===== src/rtl/pipe_hazard_ctrl_pkg.sv =====
// Shared definitions for the pipeline hazard sequencer: state encodings and
// the per-stage control bundles driven in each hazard situation.
package pipe_hazard_ctrl_pkg;

    localparam int LEN_INST_REG = 5;

    typedef enum logic [1:0] {
        HZ_RUN      = 2'd0,
        HZ_MEM_WAIT = 2'd1,
        HZ_ERR      = 2'd2
    } hz_state_e;

    typedef struct packed {
        logic pc_en;
        logic if_id_en;
        logic if_id_flush;
        logic id_ex_en;
        logic id_ex_flush;
        logic ex_mem_en;
        logic mem_wb_flush;
    } hz_ctrl_t;

    // Field order: pc_en, if_id_en, if_id_flush, id_ex_en, id_ex_flush, ex_mem_en, mem_wb_flush
    localparam hz_ctrl_t CTRL_NORMAL    = '{1'b1, 1'b1, 1'b0, 1'b1, 1'b0, 1'b1, 1'b0};
    localparam hz_ctrl_t CTRL_MEM_STALL = '{1'b0, 1'b0, 1'b0, 1'b0, 1'b0, 1'b0, 1'b1};
    localparam hz_ctrl_t CTRL_REDIRECT  = '{1'b1, 1'b1, 1'b1, 1'b1, 1'b1, 1'b1, 1'b0};
    localparam hz_ctrl_t CTRL_LOAD_USE  = '{1'b0, 1'b0, 1'b0, 1'b1, 1'b1, 1'b1, 1'b0};
    localparam hz_ctrl_t CTRL_HALT      = '{1'b0, 1'b0, 1'b0, 1'b0, 1'b0, 1'b0, 1'b0};

endpackage


===== src/rtl/pipe_hazard_ctrl_sat_counter.sv =====
// Saturating up-counter used for the hazard performance counters.
module pipe_hazard_ctrl_sat_counter #(
    parameter int CNT_W = 16
) (
    input  logic             clk,
    input  logic             rst,
    input  logic             inc,
    output logic [CNT_W-1:0] count
);

    logic [CNT_W-1:0] count_q, count_d;

    always_comb begin
        count_d = count_q;
        if (inc && (count_q != {CNT_W{1'b1}})) begin
            count_d = count_q + 1'b1;
        end
    end

    always_ff @(posedge clk) begin
        if (rst) begin
            count_q <= '0;
        end else begin
            count_q <= count_d;
        end
    end

    assign count = count_q;

endmodule


===== src/rtl/pipe_hazard_ctrl.sv =====
// Stall/flush sequencer for the 5-stage pipeline registers: load-use stalls,
// redirect squashes, memory-wait freezes with timeout, and perf counters.
module pipe_hazard_ctrl
    import pipe_hazard_ctrl_pkg::*;
#(
    parameter int REG_W       = LEN_INST_REG,
    parameter int CNT_W       = 16,
    parameter int MEM_TIMEOUT = 64
) (
    input  logic             clk,
    input  logic             rst,
    input  logic [REG_W-1:0] id_rs,
    input  logic [REG_W-1:0] id_rt,
    input  logic             id_uses_rt,
    input  logic             ex_MemRead,
    input  logic [REG_W-1:0] ex_reg,
    input  logic             ex_redirect,
    input  logic             mem_MemRead,
    input  logic             mem_MemWrite,
    input  logic             mem_ready,
    output logic             pc_en,
    output logic             if_id_en,
    output logic             if_id_flush,
    output logic             id_ex_en,
    output logic             id_ex_flush,
    output logic             ex_mem_en,
    output logic             mem_wb_flush,
    output logic             mem_err,
    output logic [CNT_W-1:0] stall_cnt,
    output logic [CNT_W-1:0] flush_cnt
);

    localparam int WAIT_W = (MEM_TIMEOUT > 1) ? $clog2(MEM_TIMEOUT) : 1;
    localparam logic [WAIT_W-1:0] WAIT_LAST = WAIT_W'(MEM_TIMEOUT - 1);

    hz_state_e         state_q, state_d;
    logic [WAIT_W-1:0] wait_q, wait_d;

    logic     mem_busy;
    logic     load_use;
    logic     redirect_act;
    hz_ctrl_t ctrl;

    assign mem_busy = (mem_MemRead | mem_MemWrite) & ~mem_ready;

    // $0 is hardwired to zero, so a load targeting it never creates a dependency.
    assign load_use = ex_MemRead && (ex_reg != '0) &&
                      ((ex_reg == id_rs) || (id_uses_rt && (ex_reg == id_rt)));

    always_comb begin
        ctrl         = CTRL_NORMAL;
        redirect_act = 1'b0;
        if (!rst) begin
            if (state_q == HZ_ERR) begin
                ctrl = CTRL_HALT;
            end else if (mem_busy) begin
                ctrl = CTRL_MEM_STALL;
            end else if (ex_redirect) begin
                ctrl         = CTRL_REDIRECT;
                redirect_act = 1'b1;
            end else if (load_use) begin
                ctrl = CTRL_LOAD_USE;
            end
        end
    end

    assign pc_en        = ctrl.pc_en;
    assign if_id_en     = ctrl.if_id_en;
    assign if_id_flush  = ctrl.if_id_flush;
    assign id_ex_en     = ctrl.id_ex_en;
    assign id_ex_flush  = ctrl.id_ex_flush;
    assign ex_mem_en    = ctrl.ex_mem_en;
    assign mem_wb_flush = ctrl.mem_wb_flush;
    assign mem_err      = !rst && (state_q == HZ_ERR);

    always_comb begin
        state_d = state_q;
        wait_d  = wait_q;
        case (state_q)
            HZ_RUN: begin
                wait_d = '0;
                if (mem_busy) begin
                    state_d = HZ_MEM_WAIT;
                end
            end
            HZ_MEM_WAIT: begin
                if (!mem_busy) begin
                    state_d = HZ_RUN;
                    wait_d  = '0;
                end else if (wait_q == WAIT_LAST) begin
                    state_d = HZ_ERR;
                end else begin
                    wait_d = wait_q + 1'b1;
                end
            end
            HZ_ERR: begin
                state_d = HZ_ERR;
            end
            default: begin
                state_d = HZ_RUN;
                wait_d  = '0;
            end
        endcase
    end

    always_ff @(posedge clk) begin
        if (rst) begin
            state_q <= HZ_RUN;
            wait_q  <= '0;
        end else begin
            state_q <= state_d;
            wait_q  <= wait_d;
        end
    end

    // Counter 0 tracks frozen-PC cycles, counter 1 tracks acted-on redirects.
    logic [1:0]       cnt_inc;
    logic [CNT_W-1:0] cnt_val [2];

    assign cnt_inc = {redirect_act, ~ctrl.pc_en};

    generate
        for (genvar gi = 0; gi < 2; gi++) begin : g_cnt
            pipe_hazard_ctrl_sat_counter #(
                .CNT_W(CNT_W)
            ) u_cnt (
                .clk  (clk),
                .rst  (rst),
                .inc  (cnt_inc[gi]),
                .count(cnt_val[gi])
            );
        end
    endgenerate

    assign stall_cnt = cnt_val[0];
    assign flush_cnt = cnt_val[1];

endmodule


===== config.mk =====
export PLATFORM = asap7
export DESIGN_NAME = pipe_hazard_ctrl
export DESIGN_NICKNAME = d
export VERILOG_FILES = /design/src/rtl/pipe_hazard_ctrl_pkg.sv /design/src/rtl/pipe_hazard_ctrl_sat_counter.sv /design/src/rtl/pipe_hazard_ctrl.sv
export SDC_FILE = /design/constraint.sdc
export NUM_CORES = 1
export LEC_CHECK = 0
export BUFFER_PORTS_ARGS = -buffer_cell BUFx2_ASAP7_75t_R
export CORE_ASPECT_RATIO = 1.4
export CORE_MARGIN = 3
export CORE_UTILIZATION = 33
export CORNER = TC
export CTS_CLUSTER_SIZE = 10
export DETAILED_ROUTE_END_ITERATION = 6
export MAX_ROUTING_LAYER = M5
export PLACE_DENSITY = 0.58
export SYNTH_ARGS = -nofsm -noshare
export SYNTH_HDL_FRONTEND = slang
export SYNTH_HIERARCHICAL = 1
export SYNTH_MINIMUM_KEEP_SIZE = 0
export SYNTH_SLANG_ARGS = --single-unit

===== constraint.sdc =====
# times in ps, capacitances in fF
create_clock -name clk -period 1014 [get_ports clk]
set_clock_uncertainty 10 [all_clocks]
set_input_delay 50.7 -clock clk [delete_from_list [all_inputs] [get_ports clk]]
set_output_delay 50.7 -clock clk [all_outputs]
set_load 5 [all_outputs]

# Word-level counts from Yosys, hierarchy flattened
# Cells that the tools add are included.
[classes] n_bitwise=5 reduce_logical=12 n_eq_ne=10 n_mux=16 addsub=3
[op_table] operator="$mux 7" n=5
[op_table] operator="$add 16x1->16 const B" n=2
[op_table] operator="$ne 16x16->1 const B" n=2
[op_table] operator="$mux 6" n=2
[op_table] operator="$pmux 6 s2" n=1
[op_table] operator="$eq 5x5->1" n=2
[op_table] operator="$add 6x1->6 const B" n=1
[op_table] operator="$eq 6x6->1 const B" n=1
[op_table] operator="$logic_and 1x1->1" n=6
[op_table] operator="$mux 2" n=3
[op_table] operator="$ne 3x3->1 const B" n=2
[op_table] operator="$pmux 2 s3" n=1
[op_table] operator="$reduce_bool 5->1" n=1
[op_table] operator="$mux 1" n=4
[op_table] operator="$reduce_and 2->1" n=2
[op_table] operator="$not 1->1" n=3
[op_table] operator="$eq 2x1->1 const B" n=1
[op_table] operator="$eq 2x2->1 const B" n=1
[op_table] operator="$logic_not 2->1" n=1
[op_table] operator="$ne 2x2->1 const B" n=1
[op_table] operator="$and 1x1->1" n=1
[op_table] operator="$logic_not 1->1" n=1
[op_table] operator="$logic_or 1x1->1" n=1
[op_table] operator="$or 1x1->1" n=1
[word_totals] ff_bits=40 output_inout_bits=40 in_bits=23

# Logic depth before layout (Yosys ltp)
# Gate-level depths: netlist of run 1.
[logic_depth] ltp_word=11 ltp_mapped=9 ltp_nobuf=8

# Hierarchy
# The synthesis of run 1 kept the hierarchy.
[modules_own_cells] module="pipe_hazard_ctrl_sat_counter" seq_area_each_um2=4.666 cells_per_inst=95 instances=2 area_per_inst_um2=13.078
[modules_own_cells] module="pipe_hazard_ctrl" seq_area_each_um2=2.333 cells_per_inst=79 instances=1 area_per_inst_um2=9.477

# Worst setup path after synthesis of run 1
# No wires, ideal clock.
[synth_timing] path_kind="register -> register" startpoint="register state_q[1]" endpoint="register g_cnt[0].u_cnt.count_q[14]" path_slack_ps=657.9 n_path_buf=1 stages_incl_launch_ff=10 synth_period_minus_slack_ps=356.1 arrival_ps=325.0 path_cell_list="DFFHQNx1 > INVx1 > AO221x1 > AND2x2 > AO21x1 > BUFx3 > AND5x1 > AND5x1 > XNOR2x2 > NOR2x1"
[synth_between] elab_chain_cells=5
[synth_lines] item="from (decl)" line="pipe_hazard_ctrl.sv:36" rtl="hz_state_e state_q, state_d;"
[synth_lines] item="from (signal assigned)" line="pipe_hazard_ctrl.sv:111" rtl="state_q <= state_d;"
[synth_lines] item="$eq 2x2->1" line="pipe_hazard_ctrl.sv:54" rtl="if (state_q == HZ_ERR) begin"
[synth_lines] item="$mux 7" line="pipe_hazard_ctrl.sv:54"
[synth_lines] item="$mux 7" line="pipe_hazard_ctrl.sv:53" rtl="if (!rst) begin"
[synth_lines] item="$not 1->1" line="pipe_hazard_ctrl.sv:120" rtl="assign cnt_inc = {redirect_act, ~ctrl.pc_en};"
[synth_lines] item="via cnt_inc[0]" line="pipe_hazard_ctrl.sv:117" rtl="logic [1:0] cnt_inc;"
[synth_lines] item="$logic_and 1x1->1" line="pipe_hazard_ctrl_sat_counter.sv:15" rtl="if (inc && (count_q != {CNT_W{1'b1}})) begin"
[synth_lines] item="to (signal assigned)" line="pipe_hazard_ctrl_sat_counter.sv:24" rtl="count_q <= count_d;"
[synth_lines] item="to (decl)" line="pipe_hazard_ctrl_sat_counter.sv:11" rtl="logic [CNT_W-1:0] count_q, count_d;"
# The timed path passes the listed nets, and every way through them passes these cells.
# A chain may end at the register's enable or synchronous reset.

# Worst setup path in the final report of run 1
# Ends and elaborated chain as after synthesis.

==> results of run 1 <==
## layout make-up
type                       instances  area, µm²  area share [%]
multi-input combinational        175       21.1            49.0
clock buffer                       7       1.15            2.68
clock inverter                     1     0.0729           0.170
tap                               88       2.57            5.97
inverter                          42       1.87            4.34
timing repair buffer              63       4.61            10.7
sequential                        40       11.7            27.1
## power groups by stage
stage          registers [mW]  logic [mW]  clock network (mW)
2_1_floorplan          0.0492     0.00866                   0
3_3_place_gp           0.0494      0.0113                   0
3_5_place_dp           0.0494      0.0114                   0
4_1_cts                0.0474      0.0114              0.0404
5_1_grt                0.0474      0.0119              0.0420
6_report               0.0474      0.0112              0.0397
## critical path, stage by stage, from the launching register on
cell,delay [ps]
DFFHQNx1,57
INVx1,34
AO221x1,46
AND2x2,28
AO21x1,42
AND5x1,57
AND5x1,46
XNOR2x2,37
NOR2x1,9
## final timing paths
| kind | from | end | slack, ps | cells past startpoint |
|---|---|---|---|---|
| setup / recovery | state_q[1]$_SDFFE_PP0P_ | g_cnt[0].u_cnt/count[14]$_SDFFE_PP0P_ | 632 | 8 |
| hold / removal | mem_ready | state_q[0]$_SDFFE_PP0P_ | 26 | 4 |
| setup reg to reg | state_q[1]$_SDFFE_PP0P_ | g_cnt[0].u_cnt/count[14]$_SDFFE_PP0P_ | 632 | 8 |
| hold reg to reg | wait_q[2]$_SDFFE_PP0P_ | wait_q[2]$_SDFFE_PP0P_ | 51 | 1 |
## routing by layer
metal  GRT usage [%]  share of wire (%)  vias up  wire [µm]
M7                 -                  0        -          0
M6                 -                  0        0          0
M5              1.27                3.5        0         27
M4              2.86                 15       31        112
M3              6.91                 48       94        373
M2              6.21                 33     1238        256
M1                 -                  -      969          -
## kinds of logic after synthesis
kind of cell | after synthesis | synth area share [%]
flops | 40 | 32.7
simple gates | 115 | 34.5
compound gates | 24 | 7.65
buf+inv | 54 | 8.18
xor+xnor | 36 | 16.9
## registers in the layout, summed over array words and instances, names as in the netlist
| register | cells |
|---|---|
| g_cnt.u_cnt/count | 32 |
| state_q | 2 |
| wait_q | 6 |
## stage by stage
step                      power, mW  hold slack [ps]  cells
after floorplan              0.0579             48.4    269
after global placement       0.0607             50.6    408
after detailed placement     0.0608             50.7    408
after CTS                    0.0992             23.4    416
after global routing          0.101             24.2    416
final                        0.0983             25.8    416
## cells in the mapped netlist, types with 6 or more instances
cell type / count
AOI21x1: 10
AND4x1: 9
AND4x2: 8
XNOR2x2: 18
NOR2x2: 18
AND3x1: 10
OR4x1: 8
DFFHQNx1: 40
OR3x1: 8
NOR2x1: 27
XNOR2x1: 18
AO21x1: 6
BUFx2: 8
INVx1: 40
AND5x1: 6
## cells in the final DEF (no fill, tap or decap), types with 6 or more instances in the layout
cell type / instances
BUFx2: 62
INVx1: 40
DFFHQNx1: 40
NOR2x1: 27
XNOR2x2: 18
XNOR2x1: 18
NOR2x2: 18
AND3x1: 10
AOI21x1: 10
AND4x1: 9
OR3x1: 8
OR4x1: 8
AND4x2: 8
AND5x1: 6
AO21x1: 6
==> summary.txt, run 1 <==
Finish
  • Cell area after layout: roughly 43 µm²
  • Inserted Diodes: 0
  • Post-layout util: between 40% and 50%
  • Filler cells: around 550
  • Layout cell share with drive strength beyond 1: 39.9%
  • Nets: 350
  • Area growth syn-to-layout: 20.6%

Detailed routing
  • Wire per inst: around 1.9 µm
  • DRT antenna net count: 0
  • Initial DRC count: 35
  • WL final: 770 µm
  • Vias per cell: 5.61
  • # DRC: 0
  • Vias: 2332
  • Pre-antenna DRT Iters: 3

Floorplanning
  • Die H: about 18 µm
  • Die W: about 15 µm
  • IO Count: 63
  • Initial core utilization: between 30% and 40%
  • # rows: 44
  • Core area: just over 100 µm²
  • Total die area: between 200 and 300 µm²

Timing
  • Total negative slack: 0 ps
  • Finish-stage setup viols: 0
  • Min cycle time layout: ~380 ps
  • Tcrit/Tclk final: around 38%
  • RSZ-0062 raised after global routing: false
  • Tightest Pin Transition: around 140 ps
  • Final Hold Fails: 0
  • Fmax: about 2.6 GHz
  • Final setup margin: approximately 630 ps
  • Max transition margin: a little under three fifths
  • Slew Viols, Final: 0

Synth
  • Post-synth top area share: about a third
  • Synth cell types: 31
  • Syn Std Cell Area: roughly 36 µm²
  • Top cells by area, synth: DFFHQNx1 33%, XNOR2x1 8.8%, XNOR2x2 8.1%
  • Synthesized flop and latch total: 40
  • Top FF cell, synth: DFFHQNx1
  • Register area share after synthesis: ~33%
  • Post-Syn Instances: 269
  • Asr flop ratio synth: 0%
  • Yosys warning total: 34
  • Syn Nets: around 290
  • Yosys top cell by area: DFFHQNx1
  • Syn_area_per_cell: about 0.13 µm²

Worst setup path
  • Setup crit start kind: flop
  • WP data required: between 1000 and 1500 ps
  • WS Path Type: reg -> reg
  • Crit-path max FO: 9
  • Worst Setup End Kind: flop
  • CP Data Arrival Time: just over 400 ps

Power and ir drop
  • Flop pwr share: roughly half
  • Cell-internal power: between 0.07 and 0.08 mW
  • Worst VDD drop: 0.000846 V
  • P_sw: approximately 0.023 mW
  • Pwr dens: around 2300 nW/µm²
  • Clock group share of total power: around two fifths
  • Switch share: 23.8%
  • Gate power share: a little under an eighth
  • Static Leak: between 30 and 40 nW

Clock tree
  • CTS root buf: BUFx4
  • Bufs on Longest Clock Path: 2
  • Clk slew on worst S/H paths: roughly 24 ps
  • Worst-Skew Late Latency: 58 ps
  • Postcts setup bufs: 0
  • H-Tree Depth: 2
  • CTS resizes: 0
  • Total CTS buffers: 5
  • Hold buffer count at CTS: 0
  • CTS sink cnt: 40
  • CTS tree: built

GRT
  • First-pass GRT wire length: approximately 1200 µm
  • Vias in the first global route: between 2000 and 2500
  • GRT Total Usage: 4.57%
  • Largest net degree at the start of global routing: 22
  • Total grt overflow: 0

Min path
  • Worst hold path type: in -> reg

Placed design
  • Pre-CTS setup slack: just under 600 ps
  • HPWL after DPL: between 600 and 700 µm
  • GPL Wtd Cong: 0.575
  • IO buf count: 62
  • Placed Area: 41.8 µm²

Run
  • Max-cap violations: 0

Status
  • Status: completed
No activity file was read; power rests on OpenSTA's default activity.
==> inputs of run 2 (changes only) <==
--- a/config.mk
+++ b/config.mk
@@ -13,7 +13,7 @@
 export CTS_CLUSTER_SIZE = 10
 export DETAILED_ROUTE_END_ITERATION = 6
 export MAX_ROUTING_LAYER = M5
-export PLACE_DENSITY = 0.58
+export PLACE_DENSITY = 0.6
 export SYNTH_ARGS = -nofsm -noshare
 export SYNTH_HDL_FRONTEND = slang
 export SYNTH_HIERARCHICAL = 1
==> constraint.sdc (replaced) <==
# times in ps, capacitances in fF
create_clock -name clk -period 310 [get_ports clk]
set_clock_uncertainty 10 [all_clocks]
set_input_delay 15.5 -clock clk [delete_from_list [all_inputs] [get_ports clk]]
set_output_delay 15.5 -clock clk [all_outputs]
set_load 5 [all_outputs]
==> summary.txt, run 2 (synthesized netlist as in run 1, its figures left out) <==
Status
  • Status: completed (unchanged)

Floorplanning
  • # rows: 44 (unchanged)
  • Core area: 104 µm² (unchanged)
  • Total die area: 270 µm² (unchanged)
  • IO Count: 63 (unchanged)
  • Initial core utilization: 34.3% (unchanged)
  • Die H: 18.3 µm (unchanged)
  • Die W: 14.8 µm (unchanged)

Clock tree
  • Total CTS buffers: 5 (unchanged)
  • Worst-Skew Late Latency: 57 ps (was 58 ps)
  • CTS tree: built (unchanged)
  • Clk slew on worst S/H paths: 23 ps (was 24 ps)
  • Bufs on Longest Clock Path: 2 (unchanged)
  • H-Tree Depth: 2 (unchanged)
  • CTS root buf: BUFx4 (unchanged)
  • CTS sink cnt: 40 (unchanged)

GRT
  • Largest net degree at the start of global routing: 38 (was 22)
  • Total grt overflow: 0 (unchanged)
  • Vias in the first global route: 2401 (was 2409)
  • First-pass GRT wire length: 1230 µm (was 1220 µm)
  • GRT Total Usage: 4.60% (was 4.57%)

Power and ir drop
  • Total Power: 0.309 mW (was 0.0983 mW)
  • Worst VDD drop: 0.00202 V (was 0.000846 V)
  • Static Leak: 40.2 nW (was 38.2 nW)
  • Pwr dens: 6950 nW/µm² (was 2290 nW/µm²)

Finish
  • Area of the multi-input gates: 21.5 µm² (was 21.1 µm²)
  • Number of flip-flops in the largest register: 32 (unchanged)
  • Layout cell share with drive strength beyond 1: 43.9% (was 39.9%)
  • Inserted Diodes: 0 (unchanged)
  • Cell area after layout: 44.5 µm² (was 43.0 µm²)
  • Filler cells: 547 (was 551)
  • Storage element area: 11.7 µm² (unchanged)
  • Most used cells in the layout excluding fill and tap cells: 64 x BUFx2, 40 x DFFHQNx1, 39 x INVx1, 26 x NOR2x1, 19 x NOR2x2 (was 62 x BUFx2, 40 x INVx1, 40 x DFFHQNx1, 27 x NOR2x1)
  • Area growth syn-to-layout: 24.8% (was 20.6%)
  • Nets: 364 (was 350)
  • Commonest non-fill, non-tap cell in the layout: BUFx2 (unchanged)

Timing
  • Finish-stage setup viols: 0 (unchanged)
  • Tightest Pin Transition: 214 ps (was 138 ps)
  • Tcrit/Tclk final: 97.1% (was 37.6%)
  • Slew Viols, Final: 0 (unchanged)
  • Fmax: 3.32 GHz (was 2.62 GHz)
  • RSZ-0062 raised after global routing: false (unchanged)
  • Total negative slack: 0 ps (unchanged)
  • Max transition margin: 33.0% (was 56.9%)
  • Min cycle time layout: 301 ps (was 382 ps)
  • Final Hold Fails: 0 (unchanged)

Placed design
  • Placed Area: 43.2 µm² (was 41.8 µm²)
  • HPWL after DPL: 648 µm (was 649 µm)
  • GPL Wtd Cong: 0.559 (was 0.575)
  • IO buf count: 62 (unchanged)

Worst setup path
  • CP Data Arrival Time: 334 ps (was 415 ps)
  • Crit-path max FO: 3 (was 9)
  • WP data required: 343 ps (was 1048 ps)
  • WS Path Type: reg -> reg (unchanged)
  • Crit path largest cell delay: 60 ps (was 57 ps)
  • Reg2Reg Depth: 8 (unchanged)
  • CP max-delay cell: DFFHQNx1 (unchanged)
  • Worst Setup End Kind: flop (unchanged)
  • Critical-path cell list: INVx2 -> AO221x1 -> AND2x2 -> AO21x2 -> AND5x2 -> AND5x1 -> XNOR2x2 -> NOR2x1 (was INVx1 -> AO221x1 -> AND2x2 -> AO21x1 -> AND5x1 -> AND5x1 -> XNOR2x2 -> NOR2x1)
  • Setup crit start kind: flop (unchanged)

Run
  • Max-cap violations: 0 (unchanged)

Detailed routing
  • Vias per cell: 5.57 (was 5.61)
  • Wire per inst: 1.80 µm (was 1.85 µm)
  • DRT antenna net count: 0 (unchanged)
  • Pre-antenna DRT Iters: 4 (was 3)
  • Initial DRC count: 48 (was 35)
  • WL final: 774 µm (was 770 µm)
  • # DRC: 0 (unchanged)
  • Vias: 2395 (was 2332)

Min path
  • Hold depth: 5 (was 4)
  • Worst hold path type: in -> reg (unchanged)
run 2: what timing repair did:
action,CTS,global route
endpoints found under the hold margin,2,0
gates resized for setup,0,2
hold buffers,2,0
setup buffers,0,0
setup endpoints to repair,0,3
run 2: layout make-up:
class | count | area share, %
flip-flops and latches | 40 | 26.2
multi-input cells | 175 | 48.3
well taps | 88 | 5.77
clock buffers | 8 | 2.33
inverters | 42 | 4.23
repair buffers | 77 | 13.1
run 2: critical path: cells and delay by family, from the launching register on:
kind | cells | cell delay (ps)
XOR/XNOR | 1 | 37
AO/OA/AOI/OAI | 2 | 52
flip-flops | 1 | 60
buffers and inverters | 1 | 12
AND/OR/NAND/NOR | 4 | 115
run 2: path summary, 6_finish.rpt:
| kind | startpoint | end | slack [ps] |
|---|---|---|---|
| max | state_q[1]$_SDFFE_PP0P_ | g_cnt[0].u_cnt/count[14]$_SDFFE_PP0P_ | 9 |
| min | mem_MemWrite | wait_q[0]$_SDFFE_PP0P_ | 13 |
| max reg2reg | state_q[1]$_SDFFE_PP0P_ | g_cnt[0].u_cnt/count[14]$_SDFFE_PP0P_ | 9 |
| min reg2reg | wait_q[2]$_SDFFE_PP0P_ | wait_q[2]$_SDFFE_PP0P_ | 51 |
run 2: power by group:
group / switching, mW / internal (mW) / total, mW
clock network: 0.0515 / 0.0620 / 0.113
registers: 0.000906 / 0.153 / 0.154
logic: 0.0228 / 0.0187 / 0.0415
run 2: metal layers:
| metal | routed length, µm | global-route usage, % |
|---|---|---|
| M3 | 369 | 6.88 |
| M2 | 261 | 6.33 |
| M5 | 29 | 1.28 |
| M7 | 0 | - |
| M4 | 114 | 2.86 |
| M6 | 0 | - |
run 2: through the flow:
| stage | utilization, % | hold WS (ps) | std cells | setup slack, ps |
|---|---|---|---|---|
| 6_report | 42.8 | 12.6 | 430 | 9.04 |
| 5_1_grt | 42.8 | 11.1 | 430 | 0.427 |
| 4_1_cts | 42.7 | 9.55 | 430 | 2.04 |
| 3_5_place_dp | 41.6 | 50.7 | 420 | -11.5 |
| 3_3_place_gp | 41.6 | 51.2 | 420 | -9.27 |
| 2_1_floorplan | - | 26.9 | 269 | -30.7 |
==> inputs of run 3 (changes only) <==
--- a/config.mk
+++ b/config.mk
@@ -8,12 +8,12 @@
 export BUFFER_PORTS_ARGS = -buffer_cell BUFx2_ASAP7_75t_R
 export CORE_ASPECT_RATIO = 1.4
 export CORE_MARGIN = 3
-export CORE_UTILIZATION = 33
+export CORE_UTILIZATION = 35
 export CORNER = TC
 export CTS_CLUSTER_SIZE = 10
 export DETAILED_ROUTE_END_ITERATION = 6
 export MAX_ROUTING_LAYER = M5
-export PLACE_DENSITY = 0.6
+export PLACE_DENSITY = 0.62
 export SYNTH_ARGS = -nofsm -noshare
 export SYNTH_HDL_FRONTEND = slang
 export SYNTH_HIERARCHICAL = 1
==> summary.txt, run 3 (synthesized netlist as in run 1, its figures left out) <==
Clock tree
  • CTS sink cnt: 40 (unchanged)
  • Worst-Skew Late Latency: 57 ps (about the same)
  • Clk slew on worst S/H paths: 23 ps (about the same)
  • CTS tree: built (unchanged)
  • Total CTS buffers: 5 (unchanged)
  • Bufs on Longest Clock Path: 2 (unchanged)
  • CTS root buf: BUFx4 (unchanged)
  • H-Tree Depth: 2 (unchanged)

Detailed routing
  • Pre-antenna DRT Iters: 2 (was 4)
  • M2 Wirelength: 257 µm (was 261 µm)
  • Initial DRC count: 29 (was 48)
  • WL final: 774 µm (unchanged)
  • WL M4: 116 µm (was 114 µm)
  • # DRC: 0 (unchanged)
  • Wire per inst: 1.81 µm (was 1.80 µm)
  • DRT antenna net count: 0 (unchanged)
  • Vias: 2415 (was 2395)
  • M3 WL post-DR: 368 µm (was 369 µm)
  • Vias per cell: 5.66 (was 5.57)

Placed design
  • HPWL after DPL: 647 µm (was 648 µm)
  • Pre-CTS setup slack: -12.9 ps (was -11.5 ps)
  • Post-Place Cells: 417 (was 420)
  • GPL Wtd Cong: 0.576 (was 0.559)
  • IO buf count: 62 (unchanged)

Power and ir drop
  • Flop pwr share: 49.8% (was 49.9%)
  • Worst VDD drop: 0.00245 V (was 0.00202 V)
  • Switch share: 24.5% (was 24.3%)
  • Clock group share of total power: 36.9% (was 36.7%)
  • Pwr dens: 6990 nW/µm² (was 6950 nW/µm²)
  • Cell-internal power: 0.234 mW (about the same)
  • Static Leak: 39.9 nW (was 40.2 nW)
  • P_sw: 0.0758 mW (was 0.0751 mW)
  • Gate power share: 13.3% (was 13.4%)

Finish
  • Inserted Diodes: 0 (unchanged)
  • Nets: 363 (was 364)
  • Area growth syn-to-layout: 24.3% (was 24.8%)
  • Post-route insts no fill: 427 (was 430)
  • Layout cell share with drive strength beyond 1: 43.7% (was 43.9%)
  • Number of flip-flops in the largest register: 32 (unchanged)
  • Most used cells in the layout excluding fill and tap cells: 64 x BUFx2, 40 x DFFHQNx1, 39 x INVx1, 26 x NOR2x1, 19 x NOR2x2 (unchanged)
  • Commonest non-fill, non-tap cell in the layout: BUFx2 (unchanged)

Worst setup path
  • Worst Setup End Kind: flop (unchanged)
  • Buffers plus inverters on the worst setup path: 1 (unchanged)
  • Family with the most delay on the worst path: simple AND/OR/NAND/NOR gates (unchanged)
  • CP max-delay cell: DFFHQNx1 (unchanged)
  • Crit path largest cell delay: 60 ps (about the same)
  • Setup crit start kind: flop (unchanged)
  • WP data required: 343 ps (about the same)
  • Critical-path cell list: INVx2 -> AO221x1 -> AND2x2 -> AO21x2 -> AND5x2 -> AND5x1 -> XNOR2x2 -> NOR2x1 (unchanged)
  • WS Path Type: reg -> reg (unchanged)
  • Crit-path max FO: 3 (unchanged)
  • CP Data Arrival Time: 333 ps (was 334 ps)

GRT
  • GRT Total Usage: 4.79% (was 4.60%)
  • First-pass GRT wire length: 1220 µm (was 1230 µm)
  • Largest net degree at the start of global routing: 38 (unchanged)
  • Total grt overflow: 0 (unchanged)
  • Vias in the first global route: 2437 (was 2401)

Timing
  • Fmax: 3.33 GHz (was 3.32 GHz)
  • Final Hold Fails: 0 (unchanged)
  • Final setup margin: 10.1 ps (was 9.04 ps)
  • RSZ-0062 raised after global routing: false (unchanged)
  • Tightest Pin Transition: 260 ps (was 214 ps)
  • Max transition margin: 18.8% (was 33.0%)
  • Finish-stage setup viols: 0 (unchanged)
  • Slew Viols, Final: 0 (unchanged)
  • Tcrit/Tclk final: 96.8% (was 97.1%)
  • Fin Hold WS: 10.7 ps (was 12.6 ps)
  • Min cycle time layout: 300 ps (was 301 ps)

Floorplanning
  • Initial core utilization: 36.2% (was 34.3%)
  • IO Count: 63 (unchanged)
  • Core area: 98.4 µm² (was 104 µm²)
  • # rows: 43 (was 44)
  • Total die area: 261 µm² (was 270 µm²)
  • Die H: 17.9 µm (was 18.3 µm)
  • Die W: 14.5 µm (was 14.8 µm)

Run
  • Max-cap violations: 0 (unchanged)

Min path
  • Worst hold path type: in -> reg (unchanged)

Status
  • Status: completed (unchanged)
## run 3: cell count changes in the layout (fill, tap and decap cells not counted)
cell / change
BUFx4f: -1
## run 3: worst paths after layout
kind	slack (ps)	to	cells past startpoint	startpoint
max	10	g_cnt[0].u_cnt/count[14]$_SDFFE_PP0P_	8	state_q[1]$_SDFFE_PP0P_
min	11	wait_q[4]$_SDFFE_PP0P_	5	mem_MemWrite
max reg2reg	10	g_cnt[0].u_cnt/count[14]$_SDFFE_PP0P_	8	state_q[1]$_SDFFE_PP0P_
min reg2reg	51	wait_q[2]$_SDFFE_PP0P_	1	wait_q[2]$_SDFFE_PP0P_
## run 3: through the flow
| stage | setup TNS (ps) | util (%) | power, mW | area (µm²) |
|---|---|---|---|---|
| floorplan | -89.6 | - | 0.190 | 36.1 |
| global placement | -14.2 | 43.8 | 0.202 | 43.1 |
| detailed placement | -21.0 | 43.8 | 0.202 | 43.1 |
| CTS | 0 | 45.0 | 0.313 | 44.3 |
| global route | 0 | 45.0 | 0.319 | 44.3 |
| finish | 0 | 45.0 | 0.310 | 44.3 |
## run 3: repair_timing
item                                   4_1_cts  5_1_grt
setup endpoints to repair                    0        2
endpoints found under the hold margin        3        0
hold buffers                                 2        0
resized for setup                            0        1
setup buffers                                0        0
## run 3: power groups by stage
stage	combinational [mW]	clock, mW	sequential [mW]
2_1_floorplan	0.0289	0	0.161
3_3_place_gp	0.0410	0	0.161
3_5_place_dp	0.0413	0	0.161
4_1_cts	0.0418	0.117	0.154
5_1_grt	0.0434	0.121	0.154
6_report	0.0413	0.114	0.154
## run 3: per-layer routing
metal  GRT usage [%]  vias up  share of wire (%)
M3              7.18      103                 48
M4              3.06       32                 15
M2              6.37     1284                 33
M6                 -        0                  0
M1                 -      996                  -
M7                 -        -                  0
M5              1.50        0                4.3
## run 3: area by class of cell
cell class	count	area, µm²
inverters	42	1.88
repair buffers	76	5.72
fillers	514	54.2
clock buffers	8	1.04
multi-input cells	175	21.5
flip-flops and latches	40	11.7
well taps	86	2.51
## run 3: worst min-delay path, stage by stage
cell and delay [ps]:
BUFx2 16, NOR2x1 8, OR4x1 24, AOI21x1 13, AND3x1 16
